--- src/rtl/otter_fetch_queue.sv ---
`default_nettype none
// ============================================================================
// Module      : otter_fetch_queue
// Description : OTTER instruction-fetch front end. Owns the fetch PC, issues
//               word reads to a 1-cycle-latency instruction port and buffers
//               returned words with their PCs for decode.
// Revision    : 1.0 - initial release
// ============================================================================
module otter_fetch_queue #(
    parameter int          DEPTH    = 4,
    parameter logic [31:0] RESET_PC = 32'h0000_0000
) (
    input  logic                     CLK,
    input  logic                     RESET,
    input  logic                     redirect_valid,
    input  logic [31:0]              redirect_pc,
    input  logic                     imem_ready,
    output logic                     imem_req,
    output logic [13:0]              imem_addr,
    input  logic [31:0]              imem_rdata,
    output logic                     de_valid,
    input  logic                     de_ready,
    output logic [31:0]              de_ir,
    output logic [31:0]              de_pc,
    output logic [$clog2(DEPTH):0]   q_count
);

    localparam int          c_AW  = $clog2(DEPTH);
    localparam int          c_CW  = c_AW + 1;
    localparam logic [31:0] c_NOP = 32'h0000_0013;
    localparam logic [c_CW:0] c_DEPTH = (c_CW + 1)'(DEPTH);

    // Control state
    logic [31:0]     r_fetch_pc;
    logic [31:0]     r_inflight_pc;
    logic            r_inflight;
    logic            r_kill;
    logic [c_CW-1:0] r_count;
    logic [c_AW-1:0] r_rd_ptr;
    logic [c_AW-1:0] r_wr_ptr;

    // Entry storage
    logic [31:0]     r_ir_mem [DEPTH];
    logic [31:0]     r_pc_mem [DEPTH];

    logic            w_head_valid;
    logic            w_pop;
    logic            w_push;
    logic            w_issue;
    logic [c_CW:0]   w_credit;
    logic [31:0]     w_redirect_target;

    assign w_redirect_target = redirect_pc & ~32'h0000_0003;

    // Occupancy the FIFO would have if the outstanding read lands, after
    // this cycle's pop; an issue is allowed only while this leaves a slot.
    assign w_credit = {1'b0, r_count}
                    + {{c_CW{1'b0}}, r_inflight}
                    - {{c_CW{1'b0}}, w_pop};

    assign w_head_valid = (r_count != '0);
    assign de_valid     = w_head_valid & ~redirect_valid;
    assign w_pop        = de_valid & de_ready;

    assign imem_req  = ~RESET & ~redirect_valid & (w_credit < c_DEPTH);
    assign w_issue   = imem_req & imem_ready;
    assign imem_addr = r_fetch_pc[15:2];

    assign w_push = r_inflight & ~r_kill & ~redirect_valid;

    assign de_ir   = de_valid ? r_ir_mem[r_rd_ptr] : c_NOP;
    assign de_pc   = de_valid ? r_pc_mem[r_rd_ptr] : 32'h0000_0000;
    assign q_count = r_count;

    always_ff @(posedge CLK or posedge RESET) begin
        if (RESET) begin
            r_fetch_pc    <= RESET_PC;
            r_inflight_pc <= '0;
            r_inflight    <= 1'b0;
            r_kill        <= 1'b0;
            r_count       <= '0;
            r_rd_ptr      <= '0;
            r_wr_ptr      <= '0;
        end else begin
            r_inflight <= w_issue;
            r_kill     <= redirect_valid & r_inflight;
            if (w_issue) begin
                r_inflight_pc <= r_fetch_pc;
            end

            if (redirect_valid) begin
                r_fetch_pc <= w_redirect_target;
                r_count    <= '0;
                r_rd_ptr   <= '0;
                r_wr_ptr   <= '0;
            end else begin
                if (w_issue) begin
                    r_fetch_pc <= r_fetch_pc + 32'd4;
                end
                if (w_push) begin
                    r_wr_ptr <= r_wr_ptr + 1'b1;
                end
                if (w_pop) begin
                    r_rd_ptr <= r_rd_ptr + 1'b1;
                end
                case ({w_push, w_pop})
                    2'b10:   r_count <= r_count + 1'b1;
                    2'b01:   r_count <= r_count - 1'b1;
                    default: r_count <= r_count;
                endcase
            end
        end
    end

    // Payload needs no reset: an entry is only read once count covers it.
    always_ff @(posedge CLK) begin
        if (w_push) begin
            r_ir_mem[r_wr_ptr] <= imem_rdata;
            r_pc_mem[r_wr_ptr] <= r_inflight_pc;
        end
    end

endmodule
`default_nettype wire

--- config.mk ---
export PLATFORM = ihp-sg13g2
export DESIGN_NAME = otter_fetch_queue
export DESIGN_NICKNAME = d
export VERILOG_FILES = /design/src/rtl/otter_fetch_queue.sv
export SDC_FILE = /design/constraint.sdc
export NUM_CORES = 1
export LEC_CHECK = 0
export ABC_CLOCK_PERIOD_IN_PS = 1600
export BUFFER_PORTS_ARGS = -buffer_cell sg13g2_buf_2
export CAP_MARGIN = 20
export CELL_PAD_IN_SITES_DETAIL_PLACEMENT = 1
export CELL_PAD_IN_SITES_GLOBAL_PLACEMENT = 1
export CORE_UTILIZATION = 45
export CTS_CLUSTER_DIAMETER = 40
export CTS_CLUSTER_SIZE = 5
export DETAILED_ROUTE_END_ITERATION = 8
export GPL_ROUTABILITY_DRIVEN = 0
export PLACE_DENSITY = 0.86
export SLEW_MARGIN = 0
export SYNTH_ARGS = -nofsm -noshare
export SYNTH_HDL_FRONTEND = slang
export SYNTH_SLANG_ARGS = --single-unit
--- constraint.sdc ---
create_clock -name CLK -period 1.6 [get_ports CLK]
set_clock_uncertainty 0.1 [all_clocks]
set_input_delay 0.16 -clock CLK [delete_from_list [all_inputs] [get_ports CLK]]
set_output_delay 0.16 -clock CLK [all_outputs]
set_load 0.005 [all_outputs]
After elaboration in Yosys (flattened, before gate mapping). Memory sizes are Yosys's and may differ from the RTL's. Cells that the tools add are included.

Memories kept: 2. Bits in writable memories: 256. Output and inout port bits: 83. Flip-flop bits (word level): 73. Input bits: 69.

Memory list: r_ir_mem (words 4, bits a word 32, read ports 1, clocked after memory_dff 0, wr ports 1, RTL line 43) `logic [31:0] r_ir_mem [DEPTH];`; r_pc_mem (words 4, bits a word 32, read ports 1, clocked after memory_dff 0, wr ports 1, RTL line 44) `logic [31:0] r_pc_mem [DEPTH];`.

Bitwise operators: 11. Add/sub/neg operators: 7. $lt $le $gt $ge: 1. Reductions and logical operators: 5. Equality and inequality tests: 2. Muxes and demuxes: 12.

Operators with widths (number): 2-to-1 mux 32 bit (4); adder 32 x 3 -> 32 bit, second input constant (1); AND 1 bit (8); 2-to-1 mux 2 bit (4); case mux 3 bit (2 select lines) (1); nonzero test 2 bit (3); nonzero test 3 bit (2); adder 2 x 1 -> 2 bit, second input constant (2); adder 3 x 1 -> 4 bit (1); < comparator 4 x 3 -> 1 bit, second input constant (1); subtractor 4 x 1 -> 4 bit (1); adder 3 x 1 -> 3 bit, second input constant (1); 2-to-1 mux 3 bit (1); inverter 1 bit (3); subtractor 3 x 1 -> 3 bit, second input constant (1); equality test 2 x 1 -> 1 bit, second input constant (1); equality test 2 bit, second input constant (1); 2-to-1 mux 1 bit (2).

Longest topological paths before layout. Gate-level depths: netlist of run 1.

Depth after elaboration: 9. Mapped depth: 9. Depth with buffers taken out: 6.

Least setup slack after synthesis of run 1. OpenSTA, ideal clock, no wires.

Path type: register to output. From: register r_rd_ptr[0]. To: output de_ir[16]. Data arrival time: 1.133 ns. Stages on the path, launching flop included: 6. Path slack: 0.207 ns. Path buffers: 3. Path through: dfrbpq_1 > buf_1 > buf_2 > buf_1 > mux4_1 > and2_1.

Cells in the longest elaborated chain, start to end: 2.

Ends and longest elaborated chain: start: declaration (RTL line 39) `logic [c_AW-1:0] r_rd_ptr;`; start signal: assignment (RTL line 104) `r_rd_ptr <= r_rd_ptr + 1'b1;`; memory (4 x 32 bit); 2-to-1 mux 32 bit (RTL line 71) `assign de_ir = de_valid ? r_ir_mem[r_rd_ptr] : c_NOP;`; end: declaration (RTL line 23) `output logic [31:0] de_ir,`.

Every way passes these cells.

Worst setup path in the final report of run 1.
From: register r_count[1], in the netlist q_count[1]. To: output de_ir[20].

Cells in the longest elaborated chain, start to end: 3.

Ends and longest elaborated chain: start: declaration (RTL line 38) `logic [c_CW-1:0] r_count;`; start signal: assignment (RTL line 107) `2'b10: r_count <= r_count + 1'b1;`; start signal: assignment (RTL line 108) `2'b01: r_count <= r_count - 1'b1;`; start signal: assignment (RTL line 109) `default: r_count <= r_count;`; nonzero test 3 bit (RTL line 61) `assign w_head_valid = (r_count != '0);`; AND 1 bit (RTL line 62) `assign de_valid = w_head_valid & ~redirect_valid;`; 2-to-1 mux 32 bit (RTL line 71).

Every way passes these cells.

==> out/results.txt, run 1 <==
Total GRT Usage - 0.1071
Pleak - 1468 nW
TritonCTS buffer count - 90
Metal2 Use GR - 0.2887
Share of cells above drive strength 1 - 0.2234
Required @ worst endpoint - 1.34 ns
Post-synthesis sequential area ratio - 0.5840
Metal4 usage - 0.006012
Status - finished, violations left
Synth top area share - 0.5840
Via count - 10,780
Reg clk slew, reported paths - 0.02 ns
Slew HR - 0.8829
R2r startpoint - q_count[0]
Reg2Reg Depth - 8
Core region area - 57,730 sq um
Slew Viols, Final - 0
DIE AREA - 77,340 sq um
Area occupied by multi-input gates - 10,270 sq um
Maximum fanout along the worst path - 6
Initial antenna violation count - 0
Drc violations - 0
Largest cells by area after synthesis - dfrbpq_1 (58%), mux2_1 (19%), mux4_1 (8.9%)
WS Path Type - reg -> out
Reg-to-reg slack, setup - 0 ns
Wire per inst - 37.63 um
First-pass DRT Iterations - 5
Primary FF master, synth - dfrbpq_1
Final worst setup slack - -0.04905 ns
GRT Metal3 Usage - 0.1485
Register Area - 15,550 sq um
H-tree lvl count - 4
Power Total - 27.02 mW
Cell family with most CP delay - simple AND/OR/NAND/NOR gates
Starting Density - 0.4607
Number of global-route vias before repair - 11,540
CP arrival - 1.39 ns
Detailed Route WL - 65,700 um
Slowest CP cell - dfrbpq_2
Yosys reg bits - 317
Post-layout net count - 1,779
DR vias/cell - 6.173
Clk Tree Root Cell - buf_8
CTS Sinks - 317
Top Ports - 152
Final period util - 1.031
Routed Antenna Nets - 0
Fillers - 3,106
Initial DRC count - 782
Critical Path Source - q_count[1]
Worst min path class - in -> reg
Syn-to-layout area delta - 39.68%
Grt peak-use layer - Metal2
Dpl hpwl - 39,220 um
Worst hold margin - 0.06620 ns
Netlist cell types - 34
Total grt overflow - 0
Clock latency on the worst-skew pair - 0.41 ns
N_taps - 0
Fin. Hold Viols - 0
R2R Path End - r_fetch_pc[14]
Rows - 63
Tmin final - 1.649 ns
CTS tree - done
Die Width - 278.1 um
Syn Area/Cell - 25.23 sq um
Worst Setup End Kind - primary output
CP bufs+invs - 4
PD cells - 727.3 nW/um^2
Die Ht - 278.1 um
Crit path to - de_ir[20]
Final TNS setup - -0.9067 ns
Post-Syn Area - 26,590 sq um
CTS max path bufs - 3
Critical path depth - 7
Max VDD drop - 30.54 mV
Largest net degree at the start of global routing - 17
Mapped Cells - 1,054
First-pass GRT wire length - 94,250 um
Failing checks - fanout limit, setup timing
Yosys warns - 1
Max-fanout violation count - 1
Slew @ Worst Pin - 0.2936 ns
Number of I/O port buffers - 147
Max-Cap Viols - 0
Setup crit start kind - register
CP peak stage delay - 0.19 ns
Fmax - 606.4 MHz
Setup violations, final - 43
Critical hold path startpoint - imem_ready
Final core utilization - 0.6435
Cells along the critical path - buf_8 -> or3_1 -> and2_2 -> buf_8 -> buf_2 -> and2_1 -> buf_2
Yosys top cell by area - dfrbpq_1
RSZ-0062 raised after global routing - true
ANT cells - 0
[power breakdown]
part	internal, mW	switching, mW	total (mW)
Combinational	1.23	0.781	2.01
Clock	8.89	3.42	12.3
Sequential	12.1	0.561	12.7
[per-stage QoR]
stage / instance area, sq um / setup WS [ns] / cells
finish: 37150 / -0.04905 / 1746
global route: 37150 / -0.1927 / 1746
floorplan: 28400 / 0.2071 / 1302
CTS: 36710 / -0.03400 / 1718
detailed placement: 30490 / 0.04261 / 1513
global placement: 30490 / 0.07794 / 1513
[sequential cells by signal, summed over array words and instances, names as in the netlist]
name and flops:
r_inflight_pc 30, r_ir_mem 128, r_inflight 1, r_fetch_pc 30
r_kill 1, r_rd_ptr 2, r_wr_ptr 2, r_pc_mem 120
q_count 3
[synthesized netlist by cell type (all sizes together), types with 2 or more instances]
cell    count
dfrbpq    317
mux2      278
buf        97
and2       67
mux4       62
nand2      41
o21ai      30
nand4      25
nand3      23
nor2       17
xor2       16
inv        13
nor2b      10
nor4       10
nand2b      8
xnor2       8
a21oi       6
nor3        5
a221oi      4
or4         4
or3         3
a21o        2
a22oi       2
and4        2
nand3b      2
[cell usage in the layout, fill, tap and decap left out, types with 15 or more instances in the layout]
cell	Yosys	routed
and2_1	67	60
buf_1	75	106
buf_16	0	101
buf_2	16	181
buf_4	4	21
buf_8	2	38
dfrbpq_1	317	304
dlygate4sd3_1	0	65
inv_1	12	27
inv_2	1	15
mux2_1	278	278
mux4_1	62	62
nand2_1	40	38
nand3_1	23	23
nand4_1	25	25
nor2_1	17	15
o21ai_1	30	30
tiehi	1	248
xor2_1	16	16
[per-layer routing]
metal,wire length (um),vias to the layer above
Metal5,0,-
Metal4,2918,0
Metal3,24620,324
Metal2,38160,5223
Metal1,-,5231
[layout make-up]
class                           instances  share of cell area
Clock buffer                           99              0.1191
Multi-Input combinational cell        625              0.2764
Sequential cell                       317              0.4187
Timing Repair Buffer                  413              0.1300
Inverter                               13            0.002003
Tie cell                              250             0.04884
Clock inverter                         29            0.004884
[worst reg2reg max path: stages (launching register included)]
cell      delay (ns)
dfrbpq_2        0.20
buf_8           0.09
nor2b_2         0.10
a21o_1          0.16
buf_2           0.16
buf_4           0.16
nand4_1         0.19
xor2_1          0.16
o21ai_1         0.16
[what timing repair did]
| item | 4_1_cts | 5_1_grt |
|---|---|---|
| cloned | 0 | 0 |
| hold buffers | 65 | 0 |
| setup buffers | 12 | 28 |
| gates resized for setup | 75 | 45 |
| pin swaps | 3 | 20 |
| hold endpoints to repair | 165 | 0 |
| endpoints found under the setup margin | 77 | 205 |
[worst min path at each step]
stage	to	slack, ns	depth (start not counted)
CTS	r_fetch_pc[25]	0.01	5
global placement	r_ir_mem[2][3]	0.21	1
floorplan	r_fetch_pc[5]	0.16	2
detailed placement	r_pc_mem[1][2]	0.21	1
global route	r_fetch_pc[22]	0.01	5
finish	r_fetch_pc[25]	0.07	5
[kinds of logic (layout without fill, tap and decap cells)]
logic type / count (synthesis) / after routing / synth area share
buffers and inverters: 110 / 554 / 0.03261
other: 2 / 250 / 0.0005458
muxes: 340 / 340 / 0.2785
DFF: 317 / 317 / 0.5840
AOI/OAI and AO/OA: 44 / 44 / 0.01624
xor gates and xnor gates: 24 / 24 / 0.01310
and+or+nand+nor: 217 / 217 / 0.07505
Power figures use the tool's default switching activity.
==> inputs of run 2 (changes only) <==
--- a/config.mk
+++ b/config.mk
@@ -15,7 +15,7 @@
 export CTS_CLUSTER_SIZE = 5
 export DETAILED_ROUTE_END_ITERATION = 8
 export GPL_ROUTABILITY_DRIVEN = 0
-export PLACE_DENSITY = 0.86
+export PLACE_DENSITY = 0.76
 export SLEW_MARGIN = 0
 export SYNTH_ARGS = -nofsm -noshare
 export SYNTH_HDL_FRONTEND = slang
==> run 2 against run 1 <==
Against the previous run:
- the flow still finishes with violations (fanout limit, setup timing)
- final area is 1.4% lower
- highest routed layer unchanged
- sequential power hardly changed
- non-clock buffer count shrank 40
- die area did not move
- critical endpoint is now de_pc[12]
- clock-buffer cell count rose by 1
- sequential share of layout area increased by 0.54 points
- sequential cell count stayed put
- combinational power is 5% lower
- power fell by 1.1%
- fmax increased by 2.5%
- global-route usage fell by 1.3 points
==> out/results.txt, run 2 (same netlist as run 1, synthesis figures left out) <==
Status - finished, violations left
Failing checks - fanout limit, setup timing
Setup violations, final - 12
Number of I/O port buffers - 147
Total grt overflow - 0
Final core utilization - 0.6346
Die Width - 278.1 um
Most frequent cells in the layout - dfrbpq_1 (313), mux2_1 (278), tiehi (248)
Max reg flops - 128
First-pass DRT Iterations - 4
Top Ports - 152
Worst min path class - in -> reg
Largest net degree at the start of global routing - 17
Final Cell Area - 36,630 sq um
Reg clk slew, reported paths - 0.02 ns
Routed Antenna Nets - 0
CP peak stage delay - 0.19 ns
Initial DRC count - 412
Core region area - 57,730 sq um
CTS tree - done
Power share of the clock group - 0.456
Wire per inst - 32.39 um
Slew HR - 0.8842
Total GRT Usage - 0.09360
Hold depth - 5
R2R Path End - r_fetch_pc[6]
CTS Sinks - 317
Fmax - 621.8 MHz
Tmin final - 1.608 ns
Slew @ Worst Pin - 0.2903 ns
Max-fanout violation count - 1
Initial antenna violation count - 0
Placed cell area - 30,340 sq um
R2r startpoint - q_count[2]
Final worst setup slack - -0.008205 ns
WL Metal3 - 23,850 um
Combinational share of power - 0.071
Number of global-route vias before repair - 11,200
DR vias/cell - 5.726
Largest Register - r_ir_mem
Dpl hpwl - 38,150 um
Max-Cap Viols - 0
Fin. Hold Viols - 0
Cells along the critical path - buf_8 -> or3_1 -> and2_1 -> buf_8 -> buf_16 -> buf_16 -> and2_1 -> buf_2
RSZ-0062 raised after global routing - true
TritonCTS buffer count - 89
H-tree lvl count - 4
PD cells - 729.6 nW/um^2
Metal4 WL post-DR - 355 um
Maximum fanout along the worst path - 8
Drc violations - 0
Required @ worst endpoint - 1.34 ns
First-pass GRT wire length - 84,320 um
Switching power - 4.460 mW
Int Power - 22.26 mW
Starting Density - 0.4607
Slew Viols, Final - 0
Largest regs - r_ir_mem: 128 flops, r_pc_mem: 120 flops
Final period util - 1.005
Clk Tree Root Cell - buf_8
Critical hold path startpoint - imem_ready
ANT cells - 0
Clock latency on the worst-skew pair - 0.39 ns
DIE AREA - 77,340 sq um
CP arrival - 1.35 ns
Reg2Reg Depth - 8
Pleak - 1504 nW
Via count - 9,745
Reg-to-reg slack, setup - 0.05 ns
Die Ht - 278.1 um
Fillers - 3,121
Commonest non-fill, non-tap cell in the layout - dfrbpq_1
N_taps - 0
Slowest CP cell - dfrbpq_2
CTS max path bufs - 3
Share of cells above drive strength 1 - 0.2074
Detailed Route WL - 55,130 um
Sw Share - 0.1669
Post-layout net count - 1,738
Syn-to-layout area delta - 37.74%
Max VDD drop - 5.332 mV
Setup crit start kind - register
WS Path Type - reg -> out
Hold worst-path end - r_fetch_pc[25]
Worst Setup End Kind - primary output
Flop pwr share - 0.473
DRT Metal2 WL - 30,930 um
Rows - 63
run 2: changes by cell type in the layout (fill, tap and decap cells not counted), moves of 3 or more:
| cell | delta |
|---|---|
| buf_1 | -23 |
| buf_4 | -14 |
| buf_8 | -13 |
| dfrbpq_1 | +9 |
| dfrbpq_2 | -9 |
| buf_2 | +6 |
| buf_16 | +4 |
| inv_1 | -3 |
run 2: layout make-up:
type,count,area (sq um),area share
sequential,317,15540,0.4241
multi-input combinational,625,10220,0.2791
clock buffer,100,4449,0.1215
timing repair buffer,373,4382,0.1196
tie,250,1814,0.04953
clock inverter,24,148.8,0.004062
inverter,13,76.20,0.002080
run 2: worst max path at each step:
| stage | depth (start not counted) | to | from |
|---|---|---|---|
| 2_1_floorplan | 5 | de_ir[16] | r_rd_ptr[0] |
| 3_3_place_gp | 5 | r_ir_mem[1][28] | r_inflight |
| 3_5_place_dp | 6 | r_pc_mem[2][23] | r_inflight |
| 4_1_cts | 8 | de_pc[14] | q_count[2] |
| 5_1_grt | 8 | de_ir[30] | q_count[1] |
| 6_report | 8 | de_pc[12] | q_count[1] |
run 2: what timing repair did:
| action | CTS | global route |
|---|---|---|
| setup buffers | 8 | 3 |
| setup endpoints to repair | 71 | 106 |
| hold endpoints to repair | 162 | 0 |
| hold buffers | 66 | 0 |
| resized for setup | 48 | 23 |
| pin swaps | 1 | 2 |
run 2: routing by layer:
layer,share of wire,vias to the layer above,track usage
Metal3,0.43,67,0.1480
Metal5,0,-,0
Metal2,0.56,4528,0.2338
Metal1,-,5150,-
Metal4,0.0064,0,0.0008350
run 2: per-stage QoR:
step	TNS, ns	total power [mW]	worst slack [ns]	hold slack, ns	cells
global route	-4.559	27.42	-0.1035	0.02393	1702
CTS	-1.944	26.75	-0.05116	0.01074	1699
detailed placement	-0.8858	14.42	-0.1185	0.2093	1501
global placement	0	14.34	0.1083	0.2077	1500
finish	-0.04698	26.73	-0.008205	0.03763	1702
floorplan	0	13.79	0.2071	0.1594	1302
run 2: power by group through the flow:
stage	clock, mW	sequential (mW)	combinational [mW]
after CTS	12.2	12.7	1.88
after global placement	0	12.7	1.68
after floorplan	0	12.5	1.31
after global routing	12.6	12.8	2.07
final	12.2	12.7	1.90
after detailed placement	0	12.7	1.72
run 2: critical path: cells and delay by family, from the launching register on:
kind,cells,cell delay (ns)
buffers and inverters,5,0.44
flip-flops,1,0.19
AND/OR/NAND/NOR,3,0.33
==> inputs of run 3 (changes only) <==
--- a/config.mk
+++ b/config.mk
@@ -6,16 +6,18 @@
 export NUM_CORES = 1
 export LEC_CHECK = 0
 export ABC_CLOCK_PERIOD_IN_PS = 1600
-export BUFFER_PORTS_ARGS = -buffer_cell sg13g2_buf_2
 export CAP_MARGIN = 20
 export CELL_PAD_IN_SITES_DETAIL_PLACEMENT = 1
 export CELL_PAD_IN_SITES_GLOBAL_PLACEMENT = 1
-export CORE_UTILIZATION = 45
+export CORE_UTILIZATION = 48
 export CTS_CLUSTER_DIAMETER = 40
 export CTS_CLUSTER_SIZE = 5
 export DETAILED_ROUTE_END_ITERATION = 8
+export DONT_BUFFER_PORTS = 1
 export GPL_ROUTABILITY_DRIVEN = 0
-export PLACE_DENSITY = 0.76
+export GPL_TIMING_DRIVEN = 0
+export PLACE_DENSITY = 0.77
+export RECOVER_POWER = 25
 export SLEW_MARGIN = 0
 export SYNTH_ARGS = -nofsm -noshare
 export SYNTH_HDL_FRONTEND = slang
==> run 3 against run 2 <==
Against the previous run:
- the run still ends with fanout limit, setup timing unresolved
- sequential share of layout area increased by 0.32 points
- global-route usage rose by 0.89 points
- largest power group unchanged
- die area shrank 5.5%
- via count grew 0.60%
- highest routed layer is now Metal5
- largest cell class unchanged
- critical path type unchanged
- worst setup slack got worse by 0.019 ns
- final area is 0.73% lower
- non-clock buffer count fell by 103
==> out/results.txt, run 3 (same netlist as run 1, synthesis figures left out) <==
Syn-to-layout area delta - 36.74%
Setup violations, final - 15
Max-fanout violation count - 1
Worst Setup End Kind - primary output
Top Ports - 152
Total GRT Usage - 0.1025
Clock latency on the worst-skew pair - 0.40 ns
DIE AREA - 73,110 sq um
WS Path Type - reg -> out
Largest regs - r_ir_mem: 128 flops, r_pc_mem: 120 flops
RSZ-0062 raised after global routing - true
Largest net degree at the start of global routing - 17
ANT cells - 0
Die Width - 270.4 um
Failing checks - fanout limit, setup timing
Pleak - 1320 nW
Initial antenna violation count - 0
Maximum fanout along the worst path - 8
Final period util - 1.017
Wire per inst - 36.52 um
Detailed Route WL - 58,650 um
Initial DRC count - 448
DR vias/cell - 6.104
Number of I/O port buffers - 0
CP arrival - 1.37 ns
Max reg flops - 128
Reg clk slew, reported paths - 0.02 ns
Drc violations - 0
Fin. Hold Viols - 0
Most frequent cells in the layout - dfrbpq_1 (312), mux2_1 (278), tiehi (248)
First-pass DRT Iterations - 4
TritonCTS buffer count - 91
Via count - 9,803
Share of cells above drive strength 1 - 0.1613
Critical Path Source - q_count[2]
Final worst setup slack - -0.02716 ns
Commonest non-fill, non-tap cell in the layout - dfrbpq_1
Fmax - 614.6 MHz
Max-Cap Viols - 0
Dpl hpwl - 39,070 um
Largest Register - r_ir_mem
H-tree lvl count - 4
Final Cell Area - 36,360 sq um
Cells along the critical path - buf_8 -> or3_1 -> and2_2 -> buf_16 -> buf_8 -> buf_16 -> and2_2
Worst min path class - in -> reg
Setup crit start kind - register
N_taps - 0
Placed cell area - 28,940 sq um
Required @ worst endpoint - 1.34 ns
Slew HR - 0.8779
Slew Viols, Final - 0
CTS Sinks - 317
First-pass GRT wire length - 85,820 um
Slew @ Worst Pin - 0.3063 ns
CP peak stage delay - 0.19 ns
Slowest CP cell - dfrbpq_2
Worst hold margin - 0.1469 ns
CTS max path bufs - 3
Post-layout net count - 1,637
Fillers - 2,749
CTS tree - done
Pre-CTS setup slack - -0.6100 ns
Tmin final - 1.627 ns
Routed Antenna Nets - 0
Rows - 61
Total grt overflow - 0
PD cells - 738.8 nW/um^2
Die Ht - 270.4 um
Starting Density - 0.4914
R2r startpoint - r_fetch_pc[3]
Clk Tree Root Cell - buf_8
Max VDD drop - 12.21 mV
Number of global-route vias before repair - 10,850
Critical hold path startpoint - redirect_pc[5]
Status - finished, violations left
Core region area - 54,120 sq um
## run 3: cell count changes in the layout (fill, tap and decap cells not counted), sizes merged
cell / change
buf: -101
inv: +5
## run 3: cell type report
| type | instances | area, sq um | area share |
|---|---|---|---|
| Inverter | 13 | 72.58 | 0.001996 |
| Multi-Input combinational cell | 625 | 10270 | 0.2825 |
| Timing Repair Buffer | 179 | 2925 | 0.08043 |
| Sequential cell | 317 | 15540 | 0.4273 |
| Clock buffer | 102 | 4496 | 0.1236 |
| Clock inverter | 29 | 174.2 | 0.004790 |
| Tie cell | 250 | 1814 | 0.04990 |
| Buffer | 91 | 1072 | 0.02949 |
## run 3: layer usage
layer,up-vias,share of wire,wire length [um],global-route usage
Metal5,-,0.00019,11,0
Metal4,4,0.014,836,0.001291
Metal3,116,0.42,24500,0.1581
Metal2,4713,0.57,33300,0.2607
Metal1,4970,-,-,-
## run 3: path summary, 6_finish.rpt
kind / slack (ns) / to / cells past startpoint
worst max-delay path: -0.03 / de_pc[19] / 7
worst min-delay path: 0.15 / r_fetch_pc[5] / 3
min in group asynchronous: 0.21 / r_inflight_pc[18] / 3
max in group asynchronous: 0.79 / r_inflight_pc[24] / 4
worst min register to register: 0.21 / r_ir_mem[2][0] / 1
worst max register to register: 0 / r_fetch_pc[14] / 8
## run 3: timing repair
action | CTS | global route
endpoints found under the setup margin | 259 | 229
pin swaps | 7 | 12
hold buffers | 66 | 0
resized for setup | 185 | 74
hold endpoints to repair | 163 | 0
setup buffers | 22 | 20
## run 3: where the power goes
| group | internal [mW] | switching, mW | total [mW] |
|---|---|---|---|
| logic | 1.21 | 0.632 | 1.84 |
| clock network | 9.02 | 3.37 | 12.4 |
| registers | 12.1 | 0.517 | 12.6 |
| total | 22.4 | 4.51 | 26.9 |
## run 3: through the flow
stage | setup TNS (ns) | power [mW] | cells | utilization
6_report | -0.1412 | 26.87 | 1606 | 0.6719
2_1_floorplan | 0 | 13.79 | 1302 | -
3_3_place_gp | -9.207 | 14.14 | 1302 | 0.5247
3_5_place_dp | -71.54 | 14.23 | 1377 | 0.5347
5_1_grt | -4.845 | 27.52 | 1606 | 0.6719
4_1_cts | -4.738 | 26.83 | 1593 | 0.6613
## run 3: critical path, delay by kind of cell (launching register included)
family	cells	cell delay (ns)
flip-flops	1	0.19
buffers and inverters	4	0.36
AND/OR/NAND/NOR	3	0.43
